[src/rtl/hazard_stall_controller_if.sv]
// Pipeline hazard bus: decoded per-stage control bits in, stage write/flush enables out.
interface hazard_stall_controller_if #(
   parameter int unsigned CNT_W = 8
);
   logic [4:0]       id_rs;
   logic [4:0]       id_rt;
   logic             id_uses_rt;
   logic             id_jump;
   logic             ex_mem_read;
   logic [4:0]       ex_rt;
   logic             ex_branch_taken;
   logic             mem_access;
   logic             mem_ready;
   logic             pc_write;
   logic             ifid_write;
   logic             ifid_flush;
   logic             idex_hold;
   logic             idex_bubble;
   logic             exmem_hold;
   logic             memwb_bubble;
   logic             mem_timeout;
   logic [CNT_W-1:0] stall_count;

   modport master (
      output id_rs, id_rt, id_uses_rt, id_jump, ex_mem_read, ex_rt,
             ex_branch_taken, mem_access, mem_ready,
      input  pc_write, ifid_write, ifid_flush, idex_hold, idex_bubble,
             exmem_hold, memwb_bubble, mem_timeout, stall_count
   );

   modport slave (
      input  id_rs, id_rt, id_uses_rt, id_jump, ex_mem_read, ex_rt,
             ex_branch_taken, mem_access, mem_ready,
      output pc_write, ifid_write, ifid_flush, idex_hold, idex_bubble,
             exmem_hold, memwb_bubble, mem_timeout, stall_count
   );
endinterface

[src/rtl/hazard_stall_controller.sv]
// 5-stage MIPS sequencing: load-use stalls, branch/jump squashes, data-memory
// wait freezes with a sticky timeout. Stage controls are Mealy; flag and counter are registered.
module hazard_stall_controller #(
   parameter int unsigned MEM_WAIT_MAX = 15,
   parameter int unsigned CNT_W        = 8
) (
   input logic                      clk,
   input logic                      rst_n,
   hazard_stall_controller_if.slave bus
);
   localparam logic [7:0]       WAIT_MAX = 8'(MEM_WAIT_MAX);
   localparam logic [CNT_W-1:0] CNT_SAT  = '1;

   typedef enum logic [1:0] {RUN, MEM_WAIT, TIMEOUT} state_t;

   state_t           state, next_state;
   logic [7:0]       wait_cnt, wait_nxt;
   logic [CNT_W-1:0] stall_count;
   logic             mem_timeout;

   logic load_use, freeze_req, freeze;
   logic pc_write, ifid_write, ifid_flush, idex_hold, idex_bubble, exmem_hold, memwb_bubble;

   assign freeze_req = bus.mem_access && !bus.mem_ready;
   assign load_use   = bus.ex_mem_read && (bus.ex_rt != 5'd0) &&
                       ((bus.ex_rt == bus.id_rs) || (bus.id_uses_rt && (bus.ex_rt == bus.id_rt)));

   // Next state and wait counter
   always_comb begin
      next_state = state;
      wait_nxt   = wait_cnt;
      freeze     = 1'b0;
      case (state)
         RUN: begin
            if (freeze_req) begin
               freeze     = 1'b1;
               next_state = MEM_WAIT;
               wait_nxt   = 8'd1;
            end
         end
         MEM_WAIT: begin
            if (freeze_req) begin
               freeze = 1'b1;
               if (wait_cnt == WAIT_MAX) next_state = TIMEOUT;
               else                      wait_nxt   = wait_cnt + 8'd1;
            end else begin
               next_state = RUN;
               wait_nxt   = 8'd0;
            end
         end
         TIMEOUT: freeze = 1'b1;
         default: begin
            next_state = RUN;
            wait_nxt   = 8'd0;
         end
      endcase
   end

   // Stage enables; freeze outranks branch, branch outranks jump, jump masks load-use
   always_comb begin
      pc_write     = 1'b1;
      ifid_write   = 1'b1;
      ifid_flush   = 1'b0;
      idex_hold    = 1'b0;
      idex_bubble  = 1'b0;
      exmem_hold   = 1'b0;
      memwb_bubble = 1'b0;
      if (!rst_n) begin
         pc_write     = 1'b0;
         ifid_write   = 1'b0;
         ifid_flush   = 1'b1;
         idex_bubble  = 1'b1;
         memwb_bubble = 1'b1;
      end else if (freeze) begin
         pc_write     = 1'b0;
         ifid_write   = 1'b0;
         idex_hold    = 1'b1;
         exmem_hold   = 1'b1;
         memwb_bubble = 1'b1;
      end else if (bus.ex_branch_taken) begin
         ifid_flush  = 1'b1;
         idex_bubble = 1'b1;
      end else if (bus.id_jump) begin
         ifid_flush = 1'b1;
      end else if (load_use) begin
         pc_write    = 1'b0;
         ifid_write  = 1'b0;
         idex_bubble = 1'b1;
      end
   end

   always_ff @(posedge clk) begin
      if (!rst_n) begin
         state       <= RUN;
         wait_cnt    <= 8'd0;
         stall_count <= '0;
         mem_timeout <= 1'b0;
      end else begin
         state    <= next_state;
         wait_cnt <= wait_nxt;
         if (next_state == TIMEOUT) mem_timeout <= 1'b1;
         if (!pc_write && (stall_count != CNT_SAT)) stall_count <= stall_count + CNT_W'(1);
      end
   end

   assign bus.pc_write     = pc_write;
   assign bus.ifid_write   = ifid_write;
   assign bus.ifid_flush   = ifid_flush;
   assign bus.idex_hold    = idex_hold;
   assign bus.idex_bubble  = idex_bubble;
   assign bus.exmem_hold   = exmem_hold;
   assign bus.memwb_bubble = memwb_bubble;
   assign bus.mem_timeout  = mem_timeout;
   assign bus.stall_count  = stall_count;
endmodule

[src/flat_wrapper.sv]
// flat-port wrapper written by rule: the top's interface ports become plain ports
module hazard_stall_controller_flat 
#(
   parameter int unsigned MEM_WAIT_MAX = 15,
   parameter int unsigned CNT_W        = 8
)
  (clk, rst_n, bus_id_rs, bus_id_rt, bus_id_uses_rt, bus_id_jump, bus_ex_mem_read, bus_ex_rt, bus_ex_branch_taken, bus_mem_access, bus_mem_ready, bus_pc_write, bus_ifid_write, bus_ifid_flush, bus_idex_hold, bus_idex_bubble, bus_exmem_hold, bus_memwb_bubble, bus_mem_timeout, bus_stall_count);
  hazard_stall_controller_if #(.CNT_W(CNT_W)) bus_i ();
  input logic clk;
  input logic rst_n;
  input wire logic [$bits(bus_i.id_rs)-1:0] bus_id_rs;
  input wire logic [$bits(bus_i.id_rt)-1:0] bus_id_rt;
  input wire logic [$bits(bus_i.id_uses_rt)-1:0] bus_id_uses_rt;
  input wire logic [$bits(bus_i.id_jump)-1:0] bus_id_jump;
  input wire logic [$bits(bus_i.ex_mem_read)-1:0] bus_ex_mem_read;
  input wire logic [$bits(bus_i.ex_rt)-1:0] bus_ex_rt;
  input wire logic [$bits(bus_i.ex_branch_taken)-1:0] bus_ex_branch_taken;
  input wire logic [$bits(bus_i.mem_access)-1:0] bus_mem_access;
  input wire logic [$bits(bus_i.mem_ready)-1:0] bus_mem_ready;
  output wire logic [$bits(bus_i.pc_write)-1:0] bus_pc_write;
  output wire logic [$bits(bus_i.ifid_write)-1:0] bus_ifid_write;
  output wire logic [$bits(bus_i.ifid_flush)-1:0] bus_ifid_flush;
  output wire logic [$bits(bus_i.idex_hold)-1:0] bus_idex_hold;
  output wire logic [$bits(bus_i.idex_bubble)-1:0] bus_idex_bubble;
  output wire logic [$bits(bus_i.exmem_hold)-1:0] bus_exmem_hold;
  output wire logic [$bits(bus_i.memwb_bubble)-1:0] bus_memwb_bubble;
  output wire logic [$bits(bus_i.mem_timeout)-1:0] bus_mem_timeout;
  output wire logic [$bits(bus_i.stall_count)-1:0] bus_stall_count;
  assign bus_i.id_rs = bus_id_rs;
  assign bus_i.id_rt = bus_id_rt;
  assign bus_i.id_uses_rt = bus_id_uses_rt;
  assign bus_i.id_jump = bus_id_jump;
  assign bus_i.ex_mem_read = bus_ex_mem_read;
  assign bus_i.ex_rt = bus_ex_rt;
  assign bus_i.ex_branch_taken = bus_ex_branch_taken;
  assign bus_i.mem_access = bus_mem_access;
  assign bus_i.mem_ready = bus_mem_ready;
  assign bus_pc_write = bus_i.pc_write;
  assign bus_ifid_write = bus_i.ifid_write;
  assign bus_ifid_flush = bus_i.ifid_flush;
  assign bus_idex_hold = bus_i.idex_hold;
  assign bus_idex_bubble = bus_i.idex_bubble;
  assign bus_exmem_hold = bus_i.exmem_hold;
  assign bus_memwb_bubble = bus_i.memwb_bubble;
  assign bus_mem_timeout = bus_i.mem_timeout;
  assign bus_stall_count = bus_i.stall_count;
  hazard_stall_controller #(.MEM_WAIT_MAX(MEM_WAIT_MAX), .CNT_W(CNT_W)) u_core (.clk(clk), .rst_n(rst_n), .bus(bus_i));
endmodule
[config.mk]
export PLATFORM = ihp-sg13g2
export DESIGN_NAME = hazard_stall_controller_flat
export DESIGN_NICKNAME = d
export VERILOG_FILES = /design/src/rtl/hazard_stall_controller_if.sv /design/src/rtl/hazard_stall_controller.sv /design/src/flat_wrapper.sv
export SDC_FILE = /design/constraint.sdc
export NUM_CORES = 1
export LEC_CHECK = 0
export BUFFER_PORTS_ARGS = -buffer_cell sg13g2_buf_2
export CORE_MARGIN = 24
export CORE_UTILIZATION = 40
export CTS_BUF_LIST = sg13g2_buf_8
export DETAILED_ROUTE_END_ITERATION = 16
export GPL_ROUTABILITY_DRIVEN = 0
export SETUP_SLACK_MARGIN = 0.1
export SLEW_MARGIN = 20
export SYNTH_ARGS = -nofsm -noshare
export SYNTH_HDL_FRONTEND = slang
export SYNTH_SLANG_ARGS = --single-unit
[constraint.sdc]
create_clock -name clk -period 3.4 [get_ports clk]
set_input_delay 1.02 -clock clk [delete_from_list [all_inputs] [get_ports clk]]
set_output_delay 1.02 -clock clk [all_outputs]
set_load 0.005 [all_outputs]
* Word level (Yosys, flattened, before mapping)
Cells that the tools add are included.
** Operators by class
- $add $sub $neg :: 2
- Equal/unequal tests :: 9
- Multiplexer cells :: 27
- Bitwise gates (word level) :: 1
- Reduce and logical (&&, ||, !) cells :: 12
** Operators with widths (count)
- 8-bit 2-to-1 mux :: 3
- 8-bit one-hot mux with 3 select lines :: 1
- 1-bit 2-to-1 mux :: 18
- 8-bit by 1-bit adder with 8-bit output, second input constant :: 2
- 5-bit equality test :: 2
- 8-bit by 4-bit equality test with 1-bit output, second input constant :: 1
- 8-bit inequality test, second input constant :: 1
- 2-bit 2-to-1 mux :: 3
- 2-bit one-hot mux with 3 select lines :: 1
- 1-bit logical AND :: 5
- 5-bit nonzero test :: 1
- 2-bit equality test, second input constant :: 2
- 3-bit inequality test, second input constant :: 1
- 3-bit AND reduction :: 1
- 2-bit by 1-bit equality test with 1-bit output, second input constant :: 1
- 1-bit zero test :: 2
- 2-bit zero test :: 1
- 2-bit by 1-bit inequality test with 1-bit output, second input constant :: 1
- 1-bit one-hot mux with 2 select lines :: 1
- 2-bit OR reduction :: 1
- 1-bit logical OR :: 1
- 1-bit inverter :: 1
** Word-level totals
- Register bits after elaboration :: 19
- Bits of input ports :: 23
- Output and inout port bits :: 16
- Logic and storage cells :: 55

* Longest topological paths before layout
Gate-level depths: netlist of run 1.
- Depth after elaboration :: 11
- Gate-level depth with buffers :: 8
- Depth with buffers taken out :: 6

* Worst setup path after synthesis of run 1
OpenSTA, ideal clock, no wires.
- Kind :: input port to output port
- Start point :: in bus_ex_rt[3]
- End point :: out bus_pc_write
- Arrival :: 1.665 ns
- Required time :: 2.380 ns
- Slack :: 0.715 ns
- Cell stages on the path :: 6
- Path through :: xor2_1 > nor4_2 > a22oi_1 > o21ai_1 > inv_1 > buf_1
** On the way
- Cells in the longest elaborated chain, start to end :: 9
- Elaborated cells on any way between the ends :: 12
** RTL lines
- start, declared :: line flat_wrapper.sv:16 : input wire logic [$bits(bus_i.ex_rt)-1:0] bus_ex_rt;
- 5-bit equality test :: line hazard_stall_controller.sv:26 : ((bus.ex_rt == bus.id_rs) || (bus.id_uses_rt && (bus.ex_rt == bus.id_rt)));
- 1-bit logical AND :: line hazard_stall_controller.sv:26
- 1-bit logical OR :: line hazard_stall_controller.sv:26
- 1-bit logical AND * :: line hazard_stall_controller.sv:25 : assign load_use = bus.ex_mem_read && (bus.ex_rt != 5'd0) &&
- 1-bit 2-to-1 mux * (5 in series)
- end, declared :: line flat_wrapper.sv:20 : output wire logic [$bits(bus_i.pc_write)-1:0] bus_pc_write;
Mark *: on every way between the ends. The rest lies on a longest branch, timed or not.

* Worst setup path after layout of run 1
- Start point :: in bus_ex_rt[3]
- End point :: out bus_ifid_write
** On the way
- Cells in the longest elaborated chain, start to end :: 9
- Elaborated cells on any way between the ends :: 12
** RTL lines
- 5-bit equality test :: line hazard_stall_controller.sv:26
- 1-bit logical AND :: line hazard_stall_controller.sv:26
- 1-bit logical OR :: line hazard_stall_controller.sv:26
- 1-bit logical AND * :: line hazard_stall_controller.sv:25
- 1-bit 2-to-1 mux * :: line hazard_stall_controller.sv:85 : end else if (load_use) begin
- 1-bit 2-to-1 mux * :: line hazard_stall_controller.sv:83 : end else if (bus.id_jump) begin
- 1-bit 2-to-1 mux * :: line hazard_stall_controller.sv:80 : end else if (bus.ex_branch_taken) begin
- 1-bit 2-to-1 mux * :: line hazard_stall_controller.sv:74 : end else if (freeze) begin
- 1-bit 2-to-1 mux * :: line hazard_stall_controller.sv:68 : if (!rst_n) begin
- end, declared :: line flat_wrapper.sv:21 : output wire logic [$bits(bus_i.ifid_write)-1:0] bus_ifid_write;
Marks and branches as above.

==> metrics.md, run 1 <==
| Metric | Value |
|---|---|
| Status | complete, no violations |
| Global Route Usage Sum | 4.20% |
| DRC Markers | 0 |
| Core region area | 4960 um^2 |
| Slew @ Worst Pin | 0.387 ns |
| I/O Buffers | 38 |
| Number of I/O pins | 39 |
| Router iterations before antenna repair | 4 |
| Hold Path Depth | 2 |
| Library cells used by synthesis | 28 |
| Pwr Total | 0.526 mW |
| RSZ-0062 raised after global routing | no |
| Worst setup SP type | input pin |
| Crit-path max FO | 4 |
| Area delta synth->final | 25.9% |
| Slew Viols, Final | 0 |
| Initial drt markers | between 70 and 80 |
| Post-layout util | 54.4% |
| Vias in the first global route | around 1100 |
| DRT antenna net count | 0 |
| Post-cts hold buffer count | 0 |
| Setup violators final | 0 |
| Worst path arrival time | 1.84 ns |
| Net Sw Frac | 16.5% |
| CTS Buf Count | 5 |
| RR Endpoint | u_core.bus.stall_count[5] |
| Synth top area cells | dfrbpq_1 43%, xor2_1 8.1%, nor2_1 6.8% |
| # diodes | 0 |
| Fill count | about 300 |
| Cell internal pwr | 0.439 mW |
| Post-CTS resize count | 0 |
| Vias | 1070 |
| Fin nets | 222 |
| Post-Layout Cell Count | ~200 |
| Metal3 WL | between 2 and 2.5 mm |
| P_sw | 0.0870 mW |
| Metal4 WL post-DR | between 30 and 40 um |
| Sequential Power Share | 59.2% |
| Die Area | 14700 um^2 |
| Most used DFF post-synth | dfrbpq_1 |
| Final hold slack | between 0.2 and 0.3 ns |
| Power Density | 195 nW/um^2 |
| Post-synthesis compound-gate area fraction | 8.79% |
| Maximum vdd drop | 3.13 mV |
| Slew headroom | 84.6% |
| Global-route wire length before repair | 6.78 mm |
| Yosys warnings | 1 |
| Reg clk slew, reported paths | approximately 0.03 ns |
| Overflow after GRT | 0 |
| FF-to-FF path depth | 6 |
| Gate power share | 9.0% |
| Via density | 5.40 |
| Number of cell rows | 18 |
| H-tree levels | 2 |
| Period minus WS final | 2.86 ns |
| Commonest cells post-synth | 20 x nor2_1, 19 x dfrbpq_1, 12 x xor2_1, 10 x inv_1 |
| Max clock buf depth | 2 |
| Mapped cell area | approximately 2100 um^2 |
| Largest net degree at the start of global routing | 9 |
| Post-synth top area cell | dfrbpq_1 |
| Endpoints failing hold | 0 |
| DR WL/cell | 22.3 um |
| Placed Cells | 192 |
| Count leader, synth | nor2_1 |
| Tapcell count | 0 |
| Post-DP HPWL | ~3.8 mm |
| Die Y | roughly 120 um |
| CTS Root Cell | buf_8 |
| Largest family of logic cells by synthesized area | simple AND/OR/NAND/NOR gates |
| Final WL | approximately 4.4 mm |
| Antenna violations before repair | 0 |
| Post-CTS setup buffer count | 0 |
| Wl on Metal2 | 2.18 mm |
| Final Cycle Share | a little over four fifths |
| R2R Setup Slk | ~2.0 ns |
| CP Capture Type | output pin |
| Worst hold path class | register to register |
| Max frequency | 0.350 GHz |
| Layout Skew | 0.000944 ns |
| Xor/xnor cell area share of the yosys netlist | 11.5% |
| CTS tree | done |
| Setup TNS | 0 ns |
| Post-synthesis simple-gate area fraction | about 28% |
| Top-area cell type share of the netlist area | 43.4% |
| Hold EP | u_core.wait_cnt[3] |
| Clock power frac | 31.8% |
| Share of layout cells above drive strength 1 | about a quarter |
| Post-Syn Instances | 140 |
| Die width | ~120 um |
| Register area share after synthesis | 43.4% |
| CP required | around 2.4 ns |
| Hold Path Origin | u_core.wait_cnt[3] |
| Max-fanout violation count | 0 |
| Max_cap viols | 0 |
| Skew-Pair Late Insertion Delay | between 0.1 and 0.15 ns |
| Initial Utilization | 43.2% |
| Critical path type | input pin to output pin |
| Mean Syn Cell Area | 15.3 um^2 |
| Leak | 151 nW |
| Worst r2r src | u_core.bus.stall_count[0] |
| Mux cell area share after synthesis | 2.54% |
| Sink Count | 19 |
| Post-synthesis register bit count | 19 |
## how the worst max path moves through the flow
stage | from | endpoint | slack [ns]
3_5_place_dp | bus_ex_rt[3] | bus_ifid_write | 0.54
5_1_grt | bus_ex_rt[3] | bus_ifid_write | 0.45
6_report | bus_ex_rt[3] | bus_ifid_write | 0.54
2_1_floorplan | bus_ex_rt[3] | bus_pc_write | 0.72
4_1_cts | bus_ex_rt[3] | bus_ifid_write | 0.53
3_3_place_gp | bus_ex_rt[3] | bus_pc_write | 0.57
## layout by cell type, fill, tap and decap left out
cell type	Yosys	routed
nand2_1	6	6
nor3_1	4	4
nor2b_1	1	1
and4_1	1	1
nand4_1	5	5
a21oi_1	8	8
a22oi_1	2	2
a21o_1	2	2
inv_1	10	11
nor3_2	2	2
buf_8	0	5
a221oi_1	1	1
nand3_1	6	6
nor2_1	20	20
nand2b_1	3	3
buf_1	4	2
xnor2_1	5	5
and2_1	8	8
nor4_2	1	1
nor2_2	1	1
xor2_1	12	12
buf_2	0	38
nand3b_1	1	1
tiehi	1	19
nor4_1	3	3
o21ai_1	6	6
and3_1	3	3
mux2_1	3	3
dfrbpq_1	19	19
## sequential cells by signal, summed over array words and instances (netlist names)
| signal | count |
|---|---|
| u_core.state | 2 |
| u_core.wait_cnt | 8 |
| u_core.bus.mem_timeout | 1 |
| u_core.bus.stall_count | 8 |
## power by group through the flow
| stage | registers [mW] | logic, mW | clock network [mW] |
|---|---|---|---|
| floorplan | 0.313 | 0.0262 | 0 |
| global placement | 0.314 | 0.0455 | 0 |
| detailed placement | 0.314 | 0.0470 | 0 |
| CTS | 0.312 | 0.0473 | 0.171 |
| global route | 0.312 | 0.0527 | 0.180 |
| finish | 0.312 | 0.0471 | 0.168 |
## per-layer routing
| layer | vias up | share of wire [%] | global-route usage [%] |
|---|---|---|---|
| Metal5 | - | 0 | 0 |
| Metal4 | 0 | 0.88 | 0 |
| Metal3 | 8 | 50 | 7.09 |
| Metal2 | 474 | 49 | 10.0 |
| Metal1 | 588 | - | - |
## metrics by stage
stage / cell area (um^2) / setup slack (ns)
final: 2700 / 0.542
after floorplan: 2280 / 0.715
after detailed placement: 2580 / 0.536
after global routing: 2700 / 0.452
after CTS: 2700 / 0.527
after global placement: 2580 / 0.568
## kinds of logic after synthesis
group	Yosys count
AOI/OAI and AO/OA	19
other	1
buffers and inverters	16
and+or+nand+nor	65
muxes	3
xor gates and xnor gates	17
DFF	19
## layout make-up
class                           count  area (um^2)  area share (%)
Multi-Input combinational cell    104         1100            40.6
Sequential cell                    19          931            34.5
Tie cell                           19          138            5.10
Clock inverter                      1         5.44           0.201
Clock buffer                        5          118            4.37
Inverter                           10         54.4            2.01
Timing Repair Buffer               40          359            13.3
## worst max-delay path, cell delays in order
cell and delay [ns]:
buf_2 0.08, xor2_1 0.11, nor4_2 0.16, a22oi_1 0.14
o21ai_1 0.18, inv_1 0.07, buf_2 0.08
(Power assumes the default switching activity.)
==> inputs of run 2 (changes only) <==
ABC_AREA = 1   (was not set)
CORE_ASPECT_RATIO = 1.4   (was not set)
PLACE_DENSITY = 0.66   (was not set)
clock period = 2.36 ns   (was 3.4 ns; I/O delays follow)
==> run 2 against run 1 <==
  * Global-route usage hardly changed
  * Largest power group unchanged
  * Sequential share of layout area is 0.90 points lower
  * Register-to-register slack worse by 0.96 ns
  * Setup slack worse by 0.29 ns
  * Combinational power is 55% higher
  * First-iteration DRC count is 26% lower
  * Sequential cell count stayed put
  * Utilization is 0.55 points lower
  * Die area is 1.6% higher
  * Clock-buffer cell count stayed put
==> metrics.md, run 2 <==
| Metric | Value |
|---|---|
| Pre-CTS setup slack | approximately 0.25 ns |
| Post-DP HPWL | 3.65 mm |
| Initial Utilization | between 40% and 50% |
| CTS tree | done |
| RR Endpoint | u_core.bus.stall_count[2] |
| Power Density | 278 nW/um^2 |
| DR WL/cell | around 19 um |
| Synth top area cells | dfrbpq_1 43%, xnor2_1 8.7%, nand2_1 8.3% |
| Maximum vdd drop | 2.37 mV |
| Number of cell rows | 22 |
| Max-fanout violation count | 0 |
| CTS Buf Count | 5 |
| Slew @ Worst Pin | 0.276 ns |
| Worst path arrival time | approximately 1.4 ns |
| Layout Skew | 0.00260 ns |
| Max frequency | roughly 0.47 GHz |
| Max clock buf depth | 2 |
| CP required | 1.65 ns |
| Setup TNS | 0 ns |
| Critical path type | input pin to output pin |
| Yosys warnings | 1 |
| Post-cts hold buffer count | 0 |
| Top-area cell type share of the netlist area | 42.7% |
| Register area share after synthesis | 42.7% |
| I/O Buffers | 38 |
| Global-route wire length before repair | approximately 6.7 mm |
| DRC Markers | 0 |
| Die Area | around 15000 um^2 |
| Final Cycle Share | around 89% |
| Die Y | 135 um |
| Post-Syn Instances | 159 |
| Mean Syn Cell Area | roughly 14 um^2 |
| Worst hold path class | register to register |
| Setup violators final | 0 |
| CTS Root Cell | buf_8 |
| Commonest cells post-synth | 25 x nand2_1, 23 x nor2_1, 19 x dfrbpq_1, 17 x inv_1, 15 x a21oi_1 |
| Post-synth top area cell | dfrbpq_1 |
| Max_cap viols | 0 |
| Tapcell count | 0 |
| Commonest cells after routing, fill and taps aside | 38 x buf_2, 25 x nand2_1, 23 x nor2_1, 19 x dfrbpq_1, 19 x tiehi |
| Endpoints failing hold | 0 |
| Area delta synth->final | 27.3% |
| Crit-path max FO | 6 |
| Router iterations before antenna repair | 4 |
| CP Capture Type | output pin |
| Post-route setup slack | roughly 0.25 ns |
| Fin nets | 245 |
| Largest net degree at the start of global routing | 9 |
| Slew headroom | 89.0% |
| Vias in the first global route | approximately 1100 |
| Number of I/O pins | 39 |
| Worst r2r src | u_core.state[1] |
| Post-CTS resize count | 0 |
| Antenna violations before repair | 0 |
| Hold Path Origin | u_core.bus.mem_timeout |
| Die width | 110 um |
| R2R Setup Slk | 1.03 ns |
| Reg clk slew, reported paths | around 0.020 ns |
| # diodes | 0 |
| Worst setup SP type | input pin |
| Global Route Usage Sum | ~4.2% |
| Commonest non-fill, non-tap cell in the layout | buf_2 |
| RSZ-0062 raised after global routing | no |
| Leak | 158 nW |
| Most used DFF post-synth | dfrbpq_1 |
| Hold Path Depth | 1 |
| Core region area | roughly 5100 um^2 |
| Library cells used by synthesis | 24 |
| Period minus WS final | 2.11 ns |
| FF-to-FF path depth | 11 |
| Count leader, synth | nand2_1 |
| Post-CTS setup buffer count | 0 |
| Slew Viols, Final | 0 |
| Largest registers | u_core.bus.stall_count: 8 flops, u_core.wait_cnt: 8 flops, u_core.state: 2 flops |
| Overflow after GRT | 0 |
| Via density | just under 5 |
| DRT antenna net count | 0 |
| Final WL | approximately 4.3 mm |
| Status | complete, no violations |
| Sink Count | 19 |
| Post-synthesis register bit count | 19 |
| Share of layout cells above drive strength 1 | roughly a quarter |
| H-tree levels | 2 |
| Vias | 1084 |
| Skew-Pair Late Insertion Delay | 0.14 ns |
| Mapped cell area | roughly 2200 um^2 |
| Initial drt markers | 55 |
| Hold EP | u_core.bus.mem_timeout |
## run 2: worst max-delay path by stage
stage	startpoint	end	slack (ns)	cells after the start
floorplan	bus_ex_rt[0]	bus_pc_write	0.30	10
global placement	bus_ex_rt[1]	bus_ifid_write	0.27	10
detailed placement	bus_ex_rt[2]	bus_pc_write	0.25	10
CTS	bus_mem_ready	bus_ifid_flush	0.25	5
global route	bus_ex_rt[3]	bus_pc_write	0.15	10
finish	bus_mem_ready	bus_idex_bubble	0.25	5
## run 2: layer usage
metal	track usage, %	vias up	routed length [um]	part of all wire (%)
Metal1	-	622	-	-
Metal2	12.1	457	2670	62
Metal3	5.43	5	1620	38
Metal4	0	0	9	0.21
Metal5	0	-	0	0
## run 2: power breakdown
part           switching [mW]  internal [mW]  total, mW
Sequential            0.00571          0.447      0.453
Combinational          0.0391         0.0338     0.0729
Clock                  0.0887          0.157      0.246
## run 2: cell type report
type,instances,area (um^2)
multi-input combinational,117,1110
timing repair buffer,42,374
sequential,19,931
fill,314,2380
clock buffer,5,118
inverter,18,99.8
tie,19,138
clock inverter,1,5.44
## run 2: kinds of logic (layout without fill, tap and decap cells)
| group | after synthesis | after routing | synth area share [%] |
|---|---|---|---|
| flops | 19 | 19 | 42.7 |
| buf+inv | 22 | 66 | 6.08 |
| other cells | 1 | 19 | 0.333 |
| compound gates | 21 | 21 | 8.99 |
| xor+xnor | 15 | 15 | 9.99 |
| simple gates | 81 | 81 | 31.9 |
## run 2: metrics by stage
stage	instance area (um^2)	util, %	total power, mW	std cells	hold WS (ns)
floorplan	2310	-	0.497	177	0.274
global placement	2650	51.5	0.528	215	0.296
detailed placement	2650	51.5	0.530	215	0.299
CTS	2770	53.9	0.778	221	0.308
global route	2770	53.9	0.804	221	0.317
finish	2770	53.9	0.772	221	0.305
## run 2: worst max-delay path: stages
cell	delay [ns]
buf_2	0.06
nand3b_1	0.24
a21oi_1	0.23
a21oi_1	0.07
buf_2	0.09
==> inputs of run 3 (changes only) <==
CORE_UTILIZATION = 30   (was 40)
PLACE_DENSITY = not set   (was 0.66)
==> run 3 against run 2 <==
  * Wire length grew 2.2%
  * Setup slack gained 0.0067 ns
  * Die area grew 20%
  * First-iteration DRC count is the same
  * Via count grew 2.5%
  * Utilization shrank 15 points
  * Global-route usage shrank 0.47 points
  * Power is essentially flat
  * Final area is the same
  * Cell count is the same
  * Clock-buffer cell count is the same
  * Critical endpoint is now bus_pc_write
  * Largest cell class unchanged
  * Largest power group unchanged
  * Highest routed layer unchanged
==> metrics.md, run 3 (same netlist as run 2, synthesis figures left out) <==
| Metric | Value |
|---|---|
| Slew @ Worst Pin | 0.318 ns |
| Initial Utilization | 30.8% |
| Final hold slack | 0.292 ns |
| Post-Layout Cell Count | 221 |
| Delay-heaviest family, CP | simple AND/OR/NAND/NOR gates |
| I/O Buffers | 38 |
| Fin area | 2770 um^2 |
| Max clock buf depth | 2 |
| CP Capture Type | output pin |
| Worst path arrival time | 1.39 ns |
| Die Y | around 150 um |
| Maximum vdd drop | 1.28 mV |
| Max_cap viols | 0 |
| Critical path type | input pin to output pin |
| CTS tree | done |
| Area after DPL | around 2700 um^2 |
| Post-CTS setup buffer count | 0 |
| Largest net degree at the start of global routing | 9 |
| Number of I/O pins | 39 |
| CP max stage cell | xnor2_1 |
| Largest registers | u_core.bus.stall_count: 8 flops, u_core.wait_cnt: 8 flops, u_core.state: 2 flops |
| P_sw | 0.133 mW |
| R2R Setup Slk | 1.09 ns |
| DRC Markers | 0 |
| Worst hold path class | register to register |
| Gate power share | under 10% |
| Max-fanout violation count | 0 |
| Share of layout cells above drive strength 1 | a little over a quarter |
| Worst setup SP type | input pin |
| Pwr Total | a little under 0.8 mW |
| Fill count | roughly 470 |
| Power Density | 278 nW/um^2 |
| Cell internal pwr | 0.638 mW |
| Final WL | 4.40 mm |
| CTS Root Cell | buf_8 |
| Global Route Usage Sum | 3.69% |
| DR WL/cell | 19.9 um |
| Global-route wire length before repair | 6.84 mm |
| Max frequency | ~0.48 GHz |
| Critical path cell sequence | buf_2 > xnor2_1 > nand2_1 > nor2_1 > nand2_1 > nand2_1 > nand3_1 > nand2_1 > inv_1 > buf_2 |
| Leak | about 280 nW |
| Bufs and invs on worst path | 3 |
| Net Sw Frac | 17.2% |
| Crit-path max FO | 3 |
| RSZ-0062 raised after global routing | no |
| Status | complete, no violations |
| Die width | ~120 um |
| Die Area | 17900 um^2 |
| Core region area | 7080 um^2 |
| CP required | ~1.7 ns |
| Post-CTS resize count | 0 |
| CTS Buf Count | 5 |
| Antenna violations before repair | 0 |
| Final Cycle Share | 88.9% |
| Fin nets | 245 |
| Post-layout util | 39.2% |
| Vias in the first global route | 1105 |
| Commonest non-fill, non-tap cell in the layout | buf_2 |
| Overflow after GRT | 0 |
| DRT antenna net count | 0 |
| Crit-path most repeated cell | nand2_1 |
| Multi-input gate area | roughly 1100 um^2 |
| Post-route setup slack | 0.261 ns |
| # diodes | 0 |
| Number of cell rows | 26 |
| Vias | between 1000 and 1500 |
| Slew Viols, Final | 0 |
| Tapcell count | 0 |
| Endpoints failing hold | 0 |
| Layout Skew | around 0.0025 ns |
| Post-cts hold buffer count | 0 |
| Period minus WS final | 2.10 ns |
| Post-DP HPWL | 3.72 mm |
| Pre-CTS setup slack | 0.250 ns |
| Skew-Pair Late Insertion Delay | 0.14 ns |
| Slew headroom | 87.3% |
| Reg clk slew, reported paths | 0.03 ns |
| Sink Count | 19 |
| Placed Cells | 215 |
| Register area | ~930 um^2 |
| Initial drt markers | 55 |
| Commonest cells after routing, fill and taps aside | 38 x buf_2, 25 x nand2_1, 23 x nor2_1, 19 x dfrbpq_1, 19 x tiehi |
| CP max stage delay | 0.09 ns |
| Clock power frac | 31.9% |
| Router iterations before antenna repair | 4 |
| H-tree levels | 2 |
| Via density | 5.03 |
| Area delta synth->final | 27.3% |
| Sequential Power Share | 58.7% |
| Setup TNS | 0 ns |
| Setup violators final | 0 |
run 3: cell counts in the layout (fill, tap and decap cells not counted):
Identical to the previous run, type by type.
run 3: power by group through the flow:
stage | Clock [mW] | Combinational [mW] | Sequential, mW
final | 0.246 | 0.0726 | 0.453
after global routing | 0.267 | 0.0837 | 0.454
after CTS | 0.254 | 0.0738 | 0.453
after detailed placement | 0 | 0.0735 | 0.457
after global placement | 0 | 0.0729 | 0.457
after floorplan | 0 | 0.0411 | 0.456
run 3: layout make-up:
cell class              instances  share of cell area (%)
multi-input cells             117                    40.0
flip-flops and latches         19                    33.6
repair buffers                 42                    13.5
tie cells                      19                    4.97
clock buffers                   5                    4.25
inverters                      18                    3.60
clock inverters                 1                   0.196
run 3: worst register-to-register path, stage by stage, from the launching register on:
cell and delay, ns:
dfrbpq_1 0.18, inv_2 0.03, nand3b_1 0.19, nand2_1 0.08
nor2_1 0.05, nand2_1 0.07, buf_1 0.12, buf_1 0.16
nand2_2 0.12, nand2_1 0.05, nand2_1 0.05, nor2_1 0.05
run 3: routing by layer:
metal	global-route usage [%]	vias up	routed length, um
Metal1	-	625	-
Metal5	0	-	0
Metal4	0	0	121
Metal3	4.72	17	1580
Metal2	10.8	469	2700
run 3: final timing paths:
check | startpoint | end | cells after the start
max reg2reg | u_core.state[1] | u_core.bus.stall_count[2] | 11
min | u_core.wait_cnt[1] | u_core.wait_cnt[1] | 2
min reg2reg | u_core.wait_cnt[1] | u_core.wait_cnt[1] | 2
max | bus_ex_rt[0] | bus_pc_write | 10
